## src/rtl/cdb_pkg.sv

```systemverilog
// rtl/cdb_pkg.sv - shared CDB result entry type, default widths and round-robin helper
package cdb_pkg;

    localparam int CDB_TAG_WIDTH  = 4;
    localparam int CDB_DATA_WIDTH = 32;

    typedef struct packed {
        logic [CDB_TAG_WIDTH-1:0]  tag;
        logic [CDB_DATA_WIDTH-1:0] data;
    } cdb_entry_t;

    function automatic int unsigned rr_next(input int unsigned w, input int unsigned n);
        return (w + 1 >= n) ? 0 : w + 1;
    endfunction

endpackage

```

## src/rtl/cdb_src_fifo.sv

```systemverilog
// rtl/cdb_src_fifo.sv - per-source {tag, data} result queue with registered count
module cdb_src_fifo
#(
    parameter int TAG_WIDTH  = 4,
    parameter int DATA_WIDTH = 32,
    parameter int QDEPTH     = 2,
    localparam int PTR_W     = $clog2(QDEPTH),
    localparam int CNT_W     = $clog2(QDEPTH + 1)
) (
    input  logic                  clk,
    input  logic                  rst_n,
    input  logic                  i_flush,
    input  logic                  i_push,
    input  logic [TAG_WIDTH-1:0]  i_push_tag,
    input  logic [DATA_WIDTH-1:0] i_push_data,
    input  logic                  i_pop,
    output logic [CNT_W-1:0]      o_count,
    output logic [TAG_WIDTH-1:0]  o_head_tag,
    output logic [DATA_WIDTH-1:0] o_head_data,
    output logic                  o_empty
);

    logic [TAG_WIDTH+DATA_WIDTH-1:0] r_mem [QDEPTH];
    logic [PTR_W-1:0]                r_wr_ptr;
    logic [PTR_W-1:0]                r_rd_ptr;
    logic [CNT_W-1:0]                r_count;
    logic                            w_full;
    logic                            w_do_push;
    logic                            w_do_pop;

    assign w_full  = (r_count == CNT_W'(QDEPTH));
    assign o_empty = (r_count == '0);
    assign o_count = r_count;

    // A full queue never accepts, even if it pops on the same edge.
    assign w_do_push = i_push && !w_full && rst_n && !i_flush;
    assign w_do_pop  = i_pop && !o_empty && rst_n && !i_flush;

    assign {o_head_tag, o_head_data} = r_mem[r_rd_ptr];

    always_ff @(posedge clk) begin
        if (w_do_push) begin
            r_mem[r_wr_ptr] <= {i_push_tag, i_push_data};
        end
    end

    always_ff @(posedge clk) begin
        if (!rst_n || i_flush) begin
            r_wr_ptr <= '0;
            r_rd_ptr <= '0;
            r_count  <= '0;
        end else begin
            if (w_do_push) begin
                r_wr_ptr <= r_wr_ptr + PTR_W'(1);
            end
            if (w_do_pop) begin
                r_rd_ptr <= r_rd_ptr + PTR_W'(1);
            end
            case ({w_do_push, w_do_pop})
                2'b10:   r_count <= r_count + CNT_W'(1);
                2'b01:   r_count <= r_count - CNT_W'(1);
                default: r_count <= r_count;
            endcase
        end
    end

endmodule

```

## src/rtl/cdb_arbiter.sv

```systemverilog
// rtl/cdb_arbiter.sv - round-robin common data bus arbiter over per-FU result queues
module cdb_arbiter
    import cdb_pkg::*;
#(
    parameter int NUM_FU     = 4,
    parameter int TAG_WIDTH  = CDB_TAG_WIDTH,
    parameter int DATA_WIDTH = CDB_DATA_WIDTH,
    parameter int QDEPTH     = 2,
    localparam int SRC_W     = (NUM_FU > 1) ? $clog2(NUM_FU) : 1
) (
    input  logic                         clk,
    input  logic                         rst_n,
    input  logic                         flush,
    input  logic [NUM_FU-1:0]            fu_valid,
    output logic [NUM_FU-1:0]            fu_ready,
    input  logic [NUM_FU*TAG_WIDTH-1:0]  fu_tag,
    input  logic [NUM_FU*DATA_WIDTH-1:0] fu_data,
    output logic                         cdb_valid,
    output logic [TAG_WIDTH-1:0]         cdb_tag,
    output logic [DATA_WIDTH-1:0]        cdb_data,
    output logic [SRC_W-1:0]             cdb_src
);

    localparam int CNT_W = $clog2(QDEPTH + 1);

    logic [CNT_W-1:0]      w_count     [NUM_FU];
    logic [TAG_WIDTH-1:0]  w_head_tag  [NUM_FU];
    logic [DATA_WIDTH-1:0] w_head_data [NUM_FU];
    logic [NUM_FU-1:0]     w_empty;
    logic [NUM_FU-1:0]     w_push;
    logic [NUM_FU-1:0]     w_pop;
    logic                  w_grant_valid;
    logic [SRC_W-1:0]      w_grant_idx;
    logic [SRC_W:0]        w_scan_idx;

    logic [SRC_W-1:0]      r_rr_ptr;
    logic                  r_cdb_valid;
    logic [TAG_WIDTH-1:0]  r_cdb_tag;
    logic [DATA_WIDTH-1:0] r_cdb_data;
    logic [SRC_W-1:0]      r_cdb_src;

    for (genvar i = 0; i < NUM_FU; i++) begin : g_src
        assign fu_ready[i] = (w_count[i] < CNT_W'(QDEPTH)) && rst_n && !flush;
        assign w_push[i]   = fu_valid[i] && fu_ready[i];
        assign w_pop[i]    = w_grant_valid && (w_grant_idx == SRC_W'(i)) && rst_n && !flush;

        cdb_src_fifo #(
            .TAG_WIDTH  (TAG_WIDTH),
            .DATA_WIDTH (DATA_WIDTH),
            .QDEPTH     (QDEPTH)
        ) u_fifo (
            .clk         (clk),
            .rst_n       (rst_n),
            .i_flush     (flush),
            .i_push      (w_push[i]),
            .i_push_tag  (fu_tag[i*TAG_WIDTH +: TAG_WIDTH]),
            .i_push_data (fu_data[i*DATA_WIDTH +: DATA_WIDTH]),
            .i_pop       (w_pop[i]),
            .o_count     (w_count[i]),
            .o_head_tag  (w_head_tag[i]),
            .o_head_data (w_head_data[i]),
            .o_empty     (w_empty[i])
        );
    end

    // Scan from rr_ptr upward, wrapping; first non-empty queue wins.
    always_comb begin
        w_grant_valid = 1'b0;
        w_grant_idx   = '0;
        w_scan_idx    = '0;
        for (int k = 0; k < NUM_FU; k++) begin
            w_scan_idx = {1'b0, r_rr_ptr} + (SRC_W+1)'(k);
            if (w_scan_idx >= (SRC_W+1)'(NUM_FU)) begin
                w_scan_idx = w_scan_idx - (SRC_W+1)'(NUM_FU);
            end
            if (!w_grant_valid && !w_empty[w_scan_idx[SRC_W-1:0]]) begin
                w_grant_valid = 1'b1;
                w_grant_idx   = w_scan_idx[SRC_W-1:0];
            end
        end
    end

    // Flush drops the broadcast but keeps rr_ptr and the last tag/data/src.
    always_ff @(posedge clk) begin
        if (!rst_n) begin
            r_cdb_valid <= 1'b0;
            r_cdb_tag   <= '0;
            r_cdb_data  <= '0;
            r_cdb_src   <= '0;
            r_rr_ptr    <= '0;
        end else if (flush) begin
            r_cdb_valid <= 1'b0;
        end else if (w_grant_valid) begin
            r_cdb_valid <= 1'b1;
            r_cdb_tag   <= w_head_tag[w_grant_idx];
            r_cdb_data  <= w_head_data[w_grant_idx];
            r_cdb_src   <= w_grant_idx;
            r_rr_ptr    <= SRC_W'(rr_next(32'(w_grant_idx), NUM_FU));
        end else begin
            r_cdb_valid <= 1'b0;
        end
    end

    assign cdb_valid = r_cdb_valid;
    assign cdb_tag   = r_cdb_tag;
    assign cdb_data  = r_cdb_data;
    assign cdb_src   = r_cdb_src;

endmodule

```

## config.mk

```make
export PLATFORM = ihp-sg13g2
export DESIGN_NAME = cdb_arbiter
export DESIGN_NICKNAME = d
export VERILOG_FILES = /design/src/rtl/cdb_pkg.sv /design/src/rtl/cdb_src_fifo.sv /design/src/rtl/cdb_arbiter.sv
export SDC_FILE = /design/constraint.sdc
export NUM_CORES = 1
export LEC_CHECK = 0
export ABC_AREA = 1
export BUFFER_PORTS_ARGS = -buffer_cell sg13g2_buf_2
export CAP_MARGIN = 20
export CORE_MARGIN = 24
export CORE_UTILIZATION = 50
export CTS_CLUSTER_SIZE = 4
export DETAILED_ROUTE_END_ITERATION = 6
export PLACE_DENSITY = 0.74
export SKIP_LAST_GASP = 1
export SLEW_MARGIN = 20
export SYNTH_ARGS = -nofsm -noshare
export SYNTH_HDL_FRONTEND = slang
export SYNTH_SLANG_ARGS = --single-unit
```

## constraint.sdc

```tcl
create_clock -name clk -period 2.72 [get_ports clk]
set_clock_uncertainty 0.15 [all_clocks]
set_input_delay 0.136 -clock clk [delete_from_list [all_inputs] [get_ports clk]]
set_output_delay 0.136 -clock clk [all_outputs]
set_load 0.1 [all_outputs]
```

==> summary.md, run 1 <==
| Metric | Value |
|---|---|
| Row cnt | 64 |
| Biggest cell delay along the critical path | 0.27 ns |
| Hpwl dp | 54,300 um |
| Crit path to | cdb_data[31] |
| Post-synth top area share | 56.5% |
| GP Congestion | 0.522 |
| Worst setup path start | r_rr_ptr[0] |
| Vias in the first global route | 15,000 |
| Worst setup EP type | flip-flop |
| Max-slew violations | 0 |
| CTS root buf | buf_8 |
| Core Footprint | 59,500 um2 |
| Reg power frac | 40.6% |
| CTS clk-pin slew, worst paths | 0.02 ns |
| Worst hold slack | 0.136 ns |
| Synth area leaders | dfrbpq_1 (56%), a21oi_1 (7.0%), o21ai_1 (6.7%), nand2_1 (6.3%), mux2_1 (5.6%) |
| Switch Pwr | 6080 uW |
| # DRC | 0 |
| Cell depth of the worst setup path | 13 |
| Ant. Diodes | 0 |
| Final setup fails | 0 |
| Multi-input combinational cell area | 11,000 um2 |
| Max Freq | 399 MHz |
| Global Route Usage Sum | 10.9% |
| Fill cell count | 2,569 |
| Final Critical Period | 2.51 ns |
| Rel. slew slack | 83.9% |
| Switching power share of the total | 27.1% |
| Final Hold Vio Count | 0 |
| Fin nets | 2,822 |
| Crit-path slowest cell | xor2_1 |
| CTS tree | done |
| CP Max Fanout | 8 |
| Synth warn | 1 |
| Mean number of vias per cell | 5.46 |
| PortBufs | 193 |
| Critical R2R Launch | r_rr_ptr[0] |
| Total clock sinks | 349 |
| Non-Filler Instances | 2,679 |
| Total die area | 86,400 um2 |
| Largest net degree at the start of global routing | 17 |
| Worst Hold Class | flip-flop to flip-flop |
| Crit path cell chain | buf_1 > xor2_1 > nand3_1 > o21ai_1 > nand3_1 > nor2_1 > nor2_2 > nor2_2 > buf_1 > nand2b_1 > nand2_1 > a21oi_1 > a21oi_1 |
| Peak VDD IR | 14,500 uV |
| Compound-cell area share of the yosys netlist | 15.2% |
| Multiplexer share of the synthesized area | 5.58% |
| Avg Inst Size Synth | 16.6 um2 |
| R2R Path End | cdb_data[31] |
| Area growth syn-to-layout | 39.7% |
| Post-cts gate resize count | 0 |
| Kind of critical path | flip-flop to flip-flop |
| Dominant register cell in the synthesized netlist | dfrbpq_1 |
| R2r setup slk | 0.21 ns |
| Violated checks | max-fanout violations |
| Sequential area share after synthesis | 56.5% |
| Setup tns final | 0 ns |
| Via count | 14,600 |
| Max_cap viols | 0 |
| CTS H-tree depth | 4 |
| Pleak | 1.45 uW |
| Comb power frac | 23.2% |
| Clock power share | 36.2% |
| Critical Path Start Type | flip-flop |
| Yosys cell types | 31 |
| Simple-gate share of the synthesized area | 15.1% |
| Largest family of logic cells by synthesized area | compound AO/OA/AOI/OAI gates |
| Syn Inst Count | 1,818 |
| Dpl cells | 2,412 |
| Register area | 17,100 um2 |
| Worst path top cell family by delay | simple AND/OR/NAND/NOR gates |
| Post-DRT Antenna Nets | 0 |
| IO Count | 194 |
| CP Data Required Time | 2.84 ns |
| Yosys reg bits | 349 |
| Least-Margin Pin Slew | 0.405 ns |
| Final WL | 72,500 um |
| Mapped Area | 30,300 um2 |
| CTS Buffer Depth | 3 |
| Xor and xnor area share after synthesis | 0.528% |
| Wire per inst | 27.1 um |
| Cell Pwr Density | 530 nW/um2 |
| Synth area leader | dfrbpq_1 |
| Tap Count | 0 |
| Die Ht | 294 um |
| Starting density of the core | 50.9% |
| Worst r2r path cells | 13 |
| GRT overflow | 0 |
| Final period util | 92.1% |
| Status | finished, violations left |
| CP arrival | 2.62 ns |
| Die Wd | 294 um |
| Initial DRC count | 894 |
| Max-fanout violation count | 1 |
| Hold path start | g_src[1].u_fifo.r_mem[0][28] |
| Initial antenna violation count | 0 |
| Share of layout cells above drive strength 1 | 14.3% |
| First-pass GRT wire length | 108,000 um |
| Int Pwr | 16,300 uW |
| Worst-Skew Late Latency | 0.41 ns |
| First-pass iteration count of the detailed router | 5 |
| Worst path bufs/invs | 2 |
| CTS buffer count | 105 |
## layer usage
| metal | track usage [%] | vias to the layer above | wire [um] |
|---|---|---|---|
| Metal4 | 0.339 | 2 | 2920 |
| Metal5 | 0 | - | 3 |
| Metal1 | - | 7551 | - |
| Metal2 | 27.8 | 6714 | 38700 |
| Metal3 | 16.7 | 362 | 30900 |
## synth_stat cells, drive strengths merged, types with 2 or more instances
library cell,n
mux2,93
nand2b,86
xnor2,9
nor3,10
a21oi,263
inv,172
xor2,2
nand3,16
nor2,192
o21ai,223
buf,115
nand2,279
dfrbpq,349
a22oi,2
## what timing repair did
action,CTS,global route
setup buffers,0,2
setup endpoints to repair,0,1
hold endpoints to repair,316,0
hold buffers,150,0
## cell families after synthesis
family,after synthesis
compound gates,489
other cells,1
flops,349
xor+xnor,11
mux,93
buf+inv,288
simple gates,587
## power by group through the flow
| stage | Clock, uW | Combinational, uW | Sequential [uW] |
|---|---|---|---|
| finish | 8120 | 5190 | 9100 |
| detailed placement | 0 | 4920 | 9130 |
| global placement | 0 | 4830 | 9090 |
| CTS | 8120 | 5120 | 9090 |
| floorplan | 0 | 3280 | 9470 |
| global route | 8350 | 5650 | 9180 |
## stage by stage
stage	util [%]	area [um2]	power (uW)	setup WS [ns]
detailed placement	58.3	34700	14000	0.346
global placement	58.3	34700	13900	0.393
finish	71.1	42300	22400	0.215
floorplan	-	32800	12700	0.598
CTS	71.1	42300	22300	0.265
global route	71.1	42300	23200	-0.0432
## worst min path at each step
stage,end,depth (start not counted)
final,g_src[1].u_fifo.r_mem[0][28],2
after global routing,g_src[2].u_fifo.r_mem[0][13],4
after CTS,g_src[2].u_fifo.r_mem[1][17],4
after detailed placement,g_src[2].u_fifo.r_mem[0][1],2
after global placement,g_src[3].u_fifo.r_mem[0][29],2
after floorplan,g_src[1].u_fifo.r_mem[1][19],2
## worst reg2reg max path: cells and delay by family, from the launching register on
| kind | cells | stage delay, ns |
|---|---|---|
| AO/OA/AOI/OAI | 3 | 0.33 |
| flip-flops | 1 | 0.19 |
| XOR/XNOR | 1 | 0.27 |
| buffers and inverters | 2 | 0.43 |
| AND/OR/NAND/NOR | 7 | 0.97 |
## cells in the final DEF, fill, tap and decap left out, types with 10 or more instances in the layout
cell type and n:
o21ai_1 223, buf_2 207, mux2_1 93, nand2b_1 83, nor2_1 183, buf_16 112, tiehi 349, nand2_1 264
dfrbpq_1 349, nor3_1 10, dlygate4sd3_1 150, nand3_1 16, a21oi_1 235, inv_1 170, a21oi_2 28, buf_1 152
nand2_2 15
## sequential cells by signal, summed over array words and instances (netlist names), named ones only
| signal | cells |
|---|---|
| g_src.u_fifo.r_mem | 288 |
| cdb_tag | 4 |
| cdb_data | 32 |
| r_rr_ptr | 2 |
| g_src.u_fifo.r_wr_ptr | 4 |
| g_src.u_fifo.r_rd_ptr | 4 |
| g_src.u_fifo.o_count | 8 |
| cdb_valid | 1 |
| cdb_src | 2 |
## final cells by class
class | count | share of cell area [%]
Clock buffer | 113 | 12.1
Multi-Input combinational cell | 1180 | 26.1
Sequential cell | 349 | 40.4
Tie cell | 349 | 5.99
Timing Repair Buffer | 514 | 13.1
Inverter | 172 | 2.25
Clock inverter | 2 | 0.0300
No activity file was read; power rests on OpenSTA's default activity.
==> run 2: changes to the inputs <==
Settings changed: MAX_ROUTING_LAYER set to Metal4, PLACE_DENSITY 0.74 to 0.68.
==> summary.md, run 2 (same netlist as run 1, synthesis figures left out) <==
| Metric | Value |
|---|---|
| Status | finished, violations left (unchanged) |
| Violated checks | max-fanout violations (unchanged) |
| Largest net degree at the start of global routing | 17 (unchanged) |
| Critical Path Start Type | flip-flop (unchanged) |
| Mean number of vias per cell | 5.40 (was 5.46) |
| Fin nets | 2,820 (was 2,822) |
| Clock power share | 36.4% (was 36.2%) |
| Unrepaired setup endpoints after global routing | no |
| Vias in the first global route | 15,000 (about the same) |
| Initial antenna violation count | 0 (unchanged) |
| Wire length on Metal2 | 37,400 um (was 38,700 um) |
| Rel. slew slack | 84.6% (was 83.9%) |
| CP arrival | 2.51 ns (was 2.62 ns) |
| Row cnt | 64 (unchanged) |
| Ant. Diodes | 0 (unchanged) |
| R2r setup slk | 0.33 ns (was 0.21 ns) |
| Kind of critical path | flip-flop to flip-flop (unchanged) |
| Int Pwr | 16,300 uW (about the same) |
| First-pass iteration count of the detailed router | 5 (unchanged) |
| Worst-Skew Late Latency | 0.40 ns (was 0.41 ns) |
| R2R Path End | cdb_data[29] (was cdb_data[31]) |
| Worst Hold Class | primary input to flip-flop (was flip-flop to flip-flop) |
| Wire per inst | 26.6 um (was 27.1 um) |
| CTS H-tree depth | 4 (unchanged) |
| Tap Count | 0 (unchanged) |
| CTS tree | done (unchanged) |
| Die Wd | 294 um (unchanged) |
| Top reg by flops | g_src.u_fifo.r_mem (unchanged) |
| Critical R2R Launch | r_rr_ptr[0] (unchanged) |
| CP Data Required Time | 2.85 ns (was 2.84 ns) |
| GP Congestion | 0.648 (was 0.522) |
| Final setup fails | 0 (unchanged) |
| Area growth syn-to-layout | 39.4% (was 39.7%) |
| Max-fanout violation count | 1 (unchanged) |
| Pleak | 1.44 uW (was 1.45 uW) |
| Final WL | 71,100 um (was 72,500 um) |
| Core Footprint | 59,500 um2 (unchanged) |
| Worst setup path start | r_rr_ptr[0] (unchanged) |
| Max-slew violations | 0 (unchanged) |
| Final Util | 70.9% (was 71.1%) |
| Least-Margin Pin Slew | 0.385 ns (was 0.405 ns) |
| Global Route Usage Sum | 14.8% (was 10.9%) |
| Worst r2r path cells | 14 (was 13) |
| Max Freq | 419 MHz (was 399 MHz) |
| CTS root buf | buf_8 (unchanged) |
| Total die area | 86,400 um2 (unchanged) |
| Initial DRC count | 746 (was 894) |
| Reg power frac | 40.7% (was 40.6%) |
| Final period util | 87.7% (was 92.1%) |
| Total clock sinks | 349 (unchanged) |
| Metal3 WL | 30,900 um (about the same) |
| Via count | 14,400 (was 14,600) |
| Peak VDD IR | 13,700 uV (was 14,500 uV) |
| Switch Pwr | 5960 uW (was 6080 uW) |
| Final Critical Period | 2.39 ns (was 2.51 ns) |
| CTS clk-pin slew, worst paths | 0.02 ns (about the same) |
| Setup tns final | 0 ns (unchanged) |
| PortBufs | 193 (unchanged) |
| Comb power frac | 22.9% (was 23.2%) |
| CTS Buffer Depth | 3 (unchanged) |
| Metal4 wire length | 2810 um (was 2920 um) |
| Hold path depth | 5 (was 2) |
| Fill cell count | 2,632 (was 2,569) |
| Starting density of the core | 50.9% (unchanged) |
| First-pass GRT wire length | 106,000 um (was 108,000 um) |
| Final Hold Vio Count | 0 (unchanged) |
| CP Max Fanout | 8 (unchanged) |
| Die Ht | 294 um (unchanged) |
| Hpwl dp | 55,200 um (was 54,300 um) |
| Switching power share of the total | 26.8% (was 27.1%) |
| Cell Pwr Density | 528 nW/um2 (was 530 nW/um2) |
| Post-DRT Antenna Nets | 0 (unchanged) |
| IO Count | 194 (unchanged) |
| Worst setup EP type | flip-flop (unchanged) |
| GRT overflow | 0 (unchanged) |
| Max FFs per register | 288 (unchanged) |
| Max_cap viols | 0 (unchanged) |
| Share of layout cells above drive strength 1 | 14.2% (was 14.3%) |
| # DRC | 0 (unchanged) |
| Highest-count cells in the layout ignoring fill and taps | dfrbpq_1 (349), tiehi (349), nand2_1 (264) (unchanged) |
| CTS buffer count | 105 (unchanged) |
| Crit path to | cdb_data[29] (was cdb_data[31]) |
-- run 2: changes by cell type in the layout (fill, tap and decap cells not counted), sizes merged --
cell and change:
dlygate4sd3 -2
-- run 2: layout make-up --
class / instances / area (um2) / share of cell area [%]
multi-input cells: 1180 / 11000 / 26.1
inverters: 172 / 949 / 2.25
clock inverters: 2 / 12.7 / 0.0301
flip-flops and latches: 349 / 17100 / 40.5
tie cells: 349 / 2530 / 6.01
clock buffers: 113 / 5100 / 12.1
repair buffers: 512 / 5450 / 12.9
-- run 2: what timing repair did --
action                    4_1_cts  5_1_grt
hold endpoints to repair      318        0
hold buffers                  148        0
gates resized for setup         0        0
setup buffers                   0        0
-- run 2: worst min-delay path by stage --
stage | to | start
2_1_floorplan | g_src[1].u_fifo.r_mem[1][19] | fu_data[51]
3_3_place_gp | g_src[1].u_fifo.r_mem[0][26] | g_src[1].u_fifo.r_mem[0][26]
5_1_grt | g_src[3].u_fifo.r_wr_ptr | fu_valid[3]
3_5_place_dp | g_src[1].u_fifo.r_mem[0][15] | g_src[1].u_fifo.r_mem[0][15]
6_report | g_src[1].u_fifo.r_mem[1][15] | fu_valid[1]
4_1_cts | g_src[3].u_fifo.r_wr_ptr | fu_valid[3]
-- run 2: critical path, stage by stage, from the launching register on --
cell and delay (ns):
dfrbpq_1 0.23, buf_1 0.18, xor2_1 0.24, nand3_1 0.11
o21ai_1 0.09, nand3_1 0.21, nor2_1 0.11, nor2_2 0.10
nor2_2 0.18, buf_2 0.18, buf_1 0.19, nand2b_1 0.10
nand2_1 0.07, a21oi_2 0.04, a21oi_2 0.07
-- run 2: layer usage --
metal	vias up	track usage [%]	share of wire [%]
Metal5	-	-	0
Metal4	0	0.409	4.0
Metal3	322	17.0	43
Metal2	6551	26.5	53
Metal1	7572	-	-
-- run 2: stage by stage --
step | total power (uW) | setup WS (ns) | instance area, um2 | hold WS (ns) | instances
3_5_place_dp | 14000 | 0.425 | 34600 | 0.131 | 2414
6_report | 22300 | 0.334 | 42200 | 0.0479 | 2677
4_1_cts | 22200 | 0.403 | 42200 | 0.0219 | 2677
3_3_place_gp | 13900 | 0.492 | 34600 | 0.127 | 2414
2_1_floorplan | 12700 | 0.598 | 32800 | 0.0854 | 2166
5_1_grt | 23000 | 0.217 | 42200 | 0.0528 | 2677
-- run 2: power groups by stage --
stage	Sequential (uW)	Clock [uW]	Combinational [uW]
6_report	9070	8100	5090
5_1_grt	9160	8350	5530
4_1_cts	9070	8120	5040
3_5_place_dp	9100	0	4860
3_3_place_gp	9080	0	4790
2_1_floorplan	9470	0	3280
==> run 3: changes to the inputs <==
--- a/config.mk
+++ b/config.mk
@@ -13,4 +13,5 @@
 export CTS_CLUSTER_SIZE = 4
 export DETAILED_ROUTE_END_ITERATION = 6
+export GPL_TIMING_DRIVEN = 0
 export MAX_ROUTING_LAYER = Metal4
 export PLACE_DENSITY = 0.68
--- a/constraint.sdc
+++ b/constraint.sdc
@@ -3,3 +3,3 @@
 set_input_delay 0.136 -clock clk [delete_from_list [all_inputs] [get_ports clk]]
 set_output_delay 0.136 -clock clk [all_outputs]
-set_load 0.1 [all_outputs]
+set_load 0.005 [all_outputs]
==> summary.md, run 3 (same netlist as run 1, synthesis figures left out) <==
| Metric | Value |
|---|---|
| CTS clk-pin slew, worst paths | 0.02 ns (about the same) |
| Final period util | 94.3% (was 87.7%) |
| Core Footprint | 59,500 um2 (unchanged) |
| Share of layout cells above drive strength 1 | 15.1% (was 14.2%) |
| Crit path cell chain | dlygate4sd3_1 > buf_2 > inv_1 > nor2_2 > inv_1 > buf_8 > buf_1 > nor2_1 > nand2_1 > nor2_1 > buf_2 > buf_1 > buf_2 > a21oi_1 > dlygate4sd3_1 (was buf_1 > xor2_1 > nand3_1 > o21ai_1 > nand3_1 > nor2_1 > nor2_2 > nor2_2 > buf_2 > buf_1 > nand2b_1 > nand2_1 > a21oi_2 > a21oi_2) |
| GRT overflow | 0 (unchanged) |
| Total die area | 86,400 um2 (unchanged) |
| Placed inst area | 35,300 um2 (was 34,600 um2) |
| Max_cap viols | 0 (unchanged) |
| Crit-path slowest cell | dlygate4sd3_1 (was xor2_1) |
| Largest net degree at the start of global routing | 17 (unchanged) |
| CTS H-tree depth | 4 (unchanged) |
| Area growth syn-to-layout | 42.2% (was 39.4%) |
| CP Data Required Time | 2.85 ns (about the same) |
| Violated checks | max-fanout violations (unchanged) |
| Critical Path Start Type | primary input (was flip-flop) |
| Dpl cells | 2,470 (was 2,414) |
| CP Max Fanout | 8 (unchanged) |
| Pleak | 1.41 uW (was 1.44 uW) |
| Register area | 17,100 um2 (unchanged) |
| Hpwl dp | 61,900 um (was 55,200 um) |
| Fill cell count | 2,533 (was 2,632) |
| Initial DRC count | 989 (was 746) |
| Max-fanout violation count | 1 (unchanged) |
| Via count | 15,200 (was 14,400) |
| Max-slew violations | 0 (unchanged) |
| CP arrival | 2.69 ns (was 2.51 ns) |
| Ant. Diodes | 0 (unchanged) |
| Max FFs per register | 288 (unchanged) |
| CTS tree | done (unchanged) |
| First-pass GRT wire length | 119,000 um (was 106,000 um) |
| Total Power | 22,700 uW (was 22,300 uW) |
| Least-Margin Pin Slew | 0.326 ns (was 0.385 ns) |
| Cell Pwr Density | 529 nW/um2 (was 528 nW/um2) |
| Top reg by flops | g_src.u_fifo.r_mem (unchanged) |
| Unrepaired setup endpoints after global routing | no (unchanged) |
| Multi-input combinational cell area | 11,000 um2 (about the same) |
| Worst path bufs/invs | 10 (was 3) |
| Worst-Skew Late Latency | 0.41 ns (was 0.40 ns) |
| Mean number of vias per cell | 5.53 (was 5.40) |
| IO Count | 194 (unchanged) |
| Vias in the first global route | 15,700 (was 15,000) |
| Initial antenna violation count | 0 (unchanged) |
| CTS buffer count | 105 (unchanged) |
| Worst hold slack | 0.137 ns (was 0.0479 ns) |
| Global Route Usage Sum | 16.9% (was 14.8%) |
| Final Critical Period | 2.56 ns (was 2.39 ns) |
| Kind of critical path | primary input to flip-flop (was flip-flop to flip-flop) |
| Total clock sinks | 349 (unchanged) |
| PortBufs | 193 (unchanged) |
| Worst setup EP type | flip-flop (unchanged) |
| First-pass iteration count of the detailed router | 5 (unchanged) |
| Rel. slew slack | 87.0% (was 84.6%) |
| Row cnt | 64 (unchanged) |
| Finished Cell Area | 43,000 um2 (was 42,200 um2) |
| Die Ht | 294 um (unchanged) |
| CTS root buf | buf_8 (unchanged) |
| Starting density of the core | 50.9% (unchanged) |
| Biggest cell delay along the critical path | 0.40 ns (was 0.24 ns) |
| Worst path top cell family by delay | buffers and inverters (was simple AND/OR/NAND/NOR gates) |
| # DRC | 0 (unchanged) |
| Highest-count cells in the layout ignoring fill and taps | dfrbpq_1 (349), tiehi (349), nand2_1 (263) (was dfrbpq_1 (349), tiehi (349), nand2_1 (264)) |
| Status | finished, violations left (unchanged) |
| Max Freq | 390 MHz (was 419 MHz) |
| Die Wd | 294 um (unchanged) |
| Non-Filler Instances | 2,747 (was 2,677) |
| CTS Buffer Depth | 3 (unchanged) |
| Peak VDD IR | 26,300 uV (was 13,700 uV) |
| GP Congestion | 0.641 (was 0.648) |
| Most used cell, CP | buf_2 |
| Wire per inst | 29.5 um (was 26.6 um) |
| Post-DRT Antenna Nets | 0 (unchanged) |
| Final setup fails | 0 (unchanged) |
| Tap Count | 0 (unchanged) |
| Final Util | 72.4% (was 70.9%) |
| Fin nets | 2,890 (was 2,820) |
| Final WL | 81,000 um (was 71,100 um) |
| Final Hold Vio Count | 0 (unchanged) |
| Worst Hold Class | flip-flop to flip-flop (was primary input to flip-flop) |
[run 3: cell types whose count changed in the layout (fill, tap and decap cells not counted)]
cell           change
buf_4              +2
nor2_1             -1
buf_8             +11
buf_16             +2
nand2_2            +1
buf_1             +33
dlygate4sd3_1      +4
a21oi_1            -1
dlygate4sd2_1      +1
nand2_1            -1
nor2_2             +1
buf_2             +17
a21oi_2            +1
[run 3: path summary, 6_finish.rpt]
check | endpoint | from | slack, ns | cells past startpoint
worst min register to register | g_src[0].u_fifo.r_mem[0][26] | g_src[0].u_fifo.r_mem[0][26] | 0.14 | 2
worst max register to register | cdb_data[18] | r_rr_ptr[0] | 0.16 | 17
worst max-delay path | g_src[0].u_fifo.r_mem[1][9] | rst_n | 0.16 | 15
worst min-delay path | g_src[0].u_fifo.r_mem[0][26] | g_src[0].u_fifo.r_mem[0][26] | 0.14 | 2
[run 3: timing repair]
action / in CTS / in global routing
gates resized for setup: 3 / 6
hold endpoints to repair: 304 / 0
pin swaps: 1 / 4
hold buffers: 152 / 0
setup buffers: 1 / 9
endpoints found under the setup margin: 15 / 60
[run 3: through the flow]
step / setup WS (ns) / setup TNS, ns
after floorplan: 1.03 / 0
after CTS: 0.0317 / 0
after global placement: 0.505 / 0
after global routing: 0.0266 / 0
final: 0.156 / 0
after detailed placement: -0.0796 / -0.331
[run 3: worst register-to-register path, stage by stage (launching register included)]
cell,delay (ns)
dfrbpq_1,0.21
buf_16,0.09
buf_2,0.13
xor2_1,0.13
buf_1,0.12
o21ai_1,0.17
nand3_1,0.20
buf_1,0.12
nand2_2,0.03
nand2_2,0.11
nor2_2,0.13
buf_1,0.16
buf_8,0.11
buf_1,0.19
nand2_1,0.10
nand2_1,0.09
a21oi_1,0.11
a21oi_1,0.09
[run 3: layer usage]
metal	routed length (um)	track usage, %
Metal2	41200	29.9
Metal3	35800	19.5
Metal4	4040	0.583
Metal5	0	-
[run 3: power by group]
part | total, uW | switching, uW | internal, uW
sequential | 9030 | 418 | 8610
combinational | 5610 | 3430 | 2180
clock | 8120 | 2140 | 5970
total | 22700 | 5990 | 16800
[run 3: final cells by class]
type | count | share of cell area [%]
flip-flops and latches | 349 | 39.7
multi-input cells | 1180 | 25.6
repair buffers | 466 | 11.9
clock buffers | 113 | 11.9
tie cells | 349 | 5.89
plain buffers | 116 | 2.75
inverters | 172 | 2.20
clock inverters | 2 | 0.0295
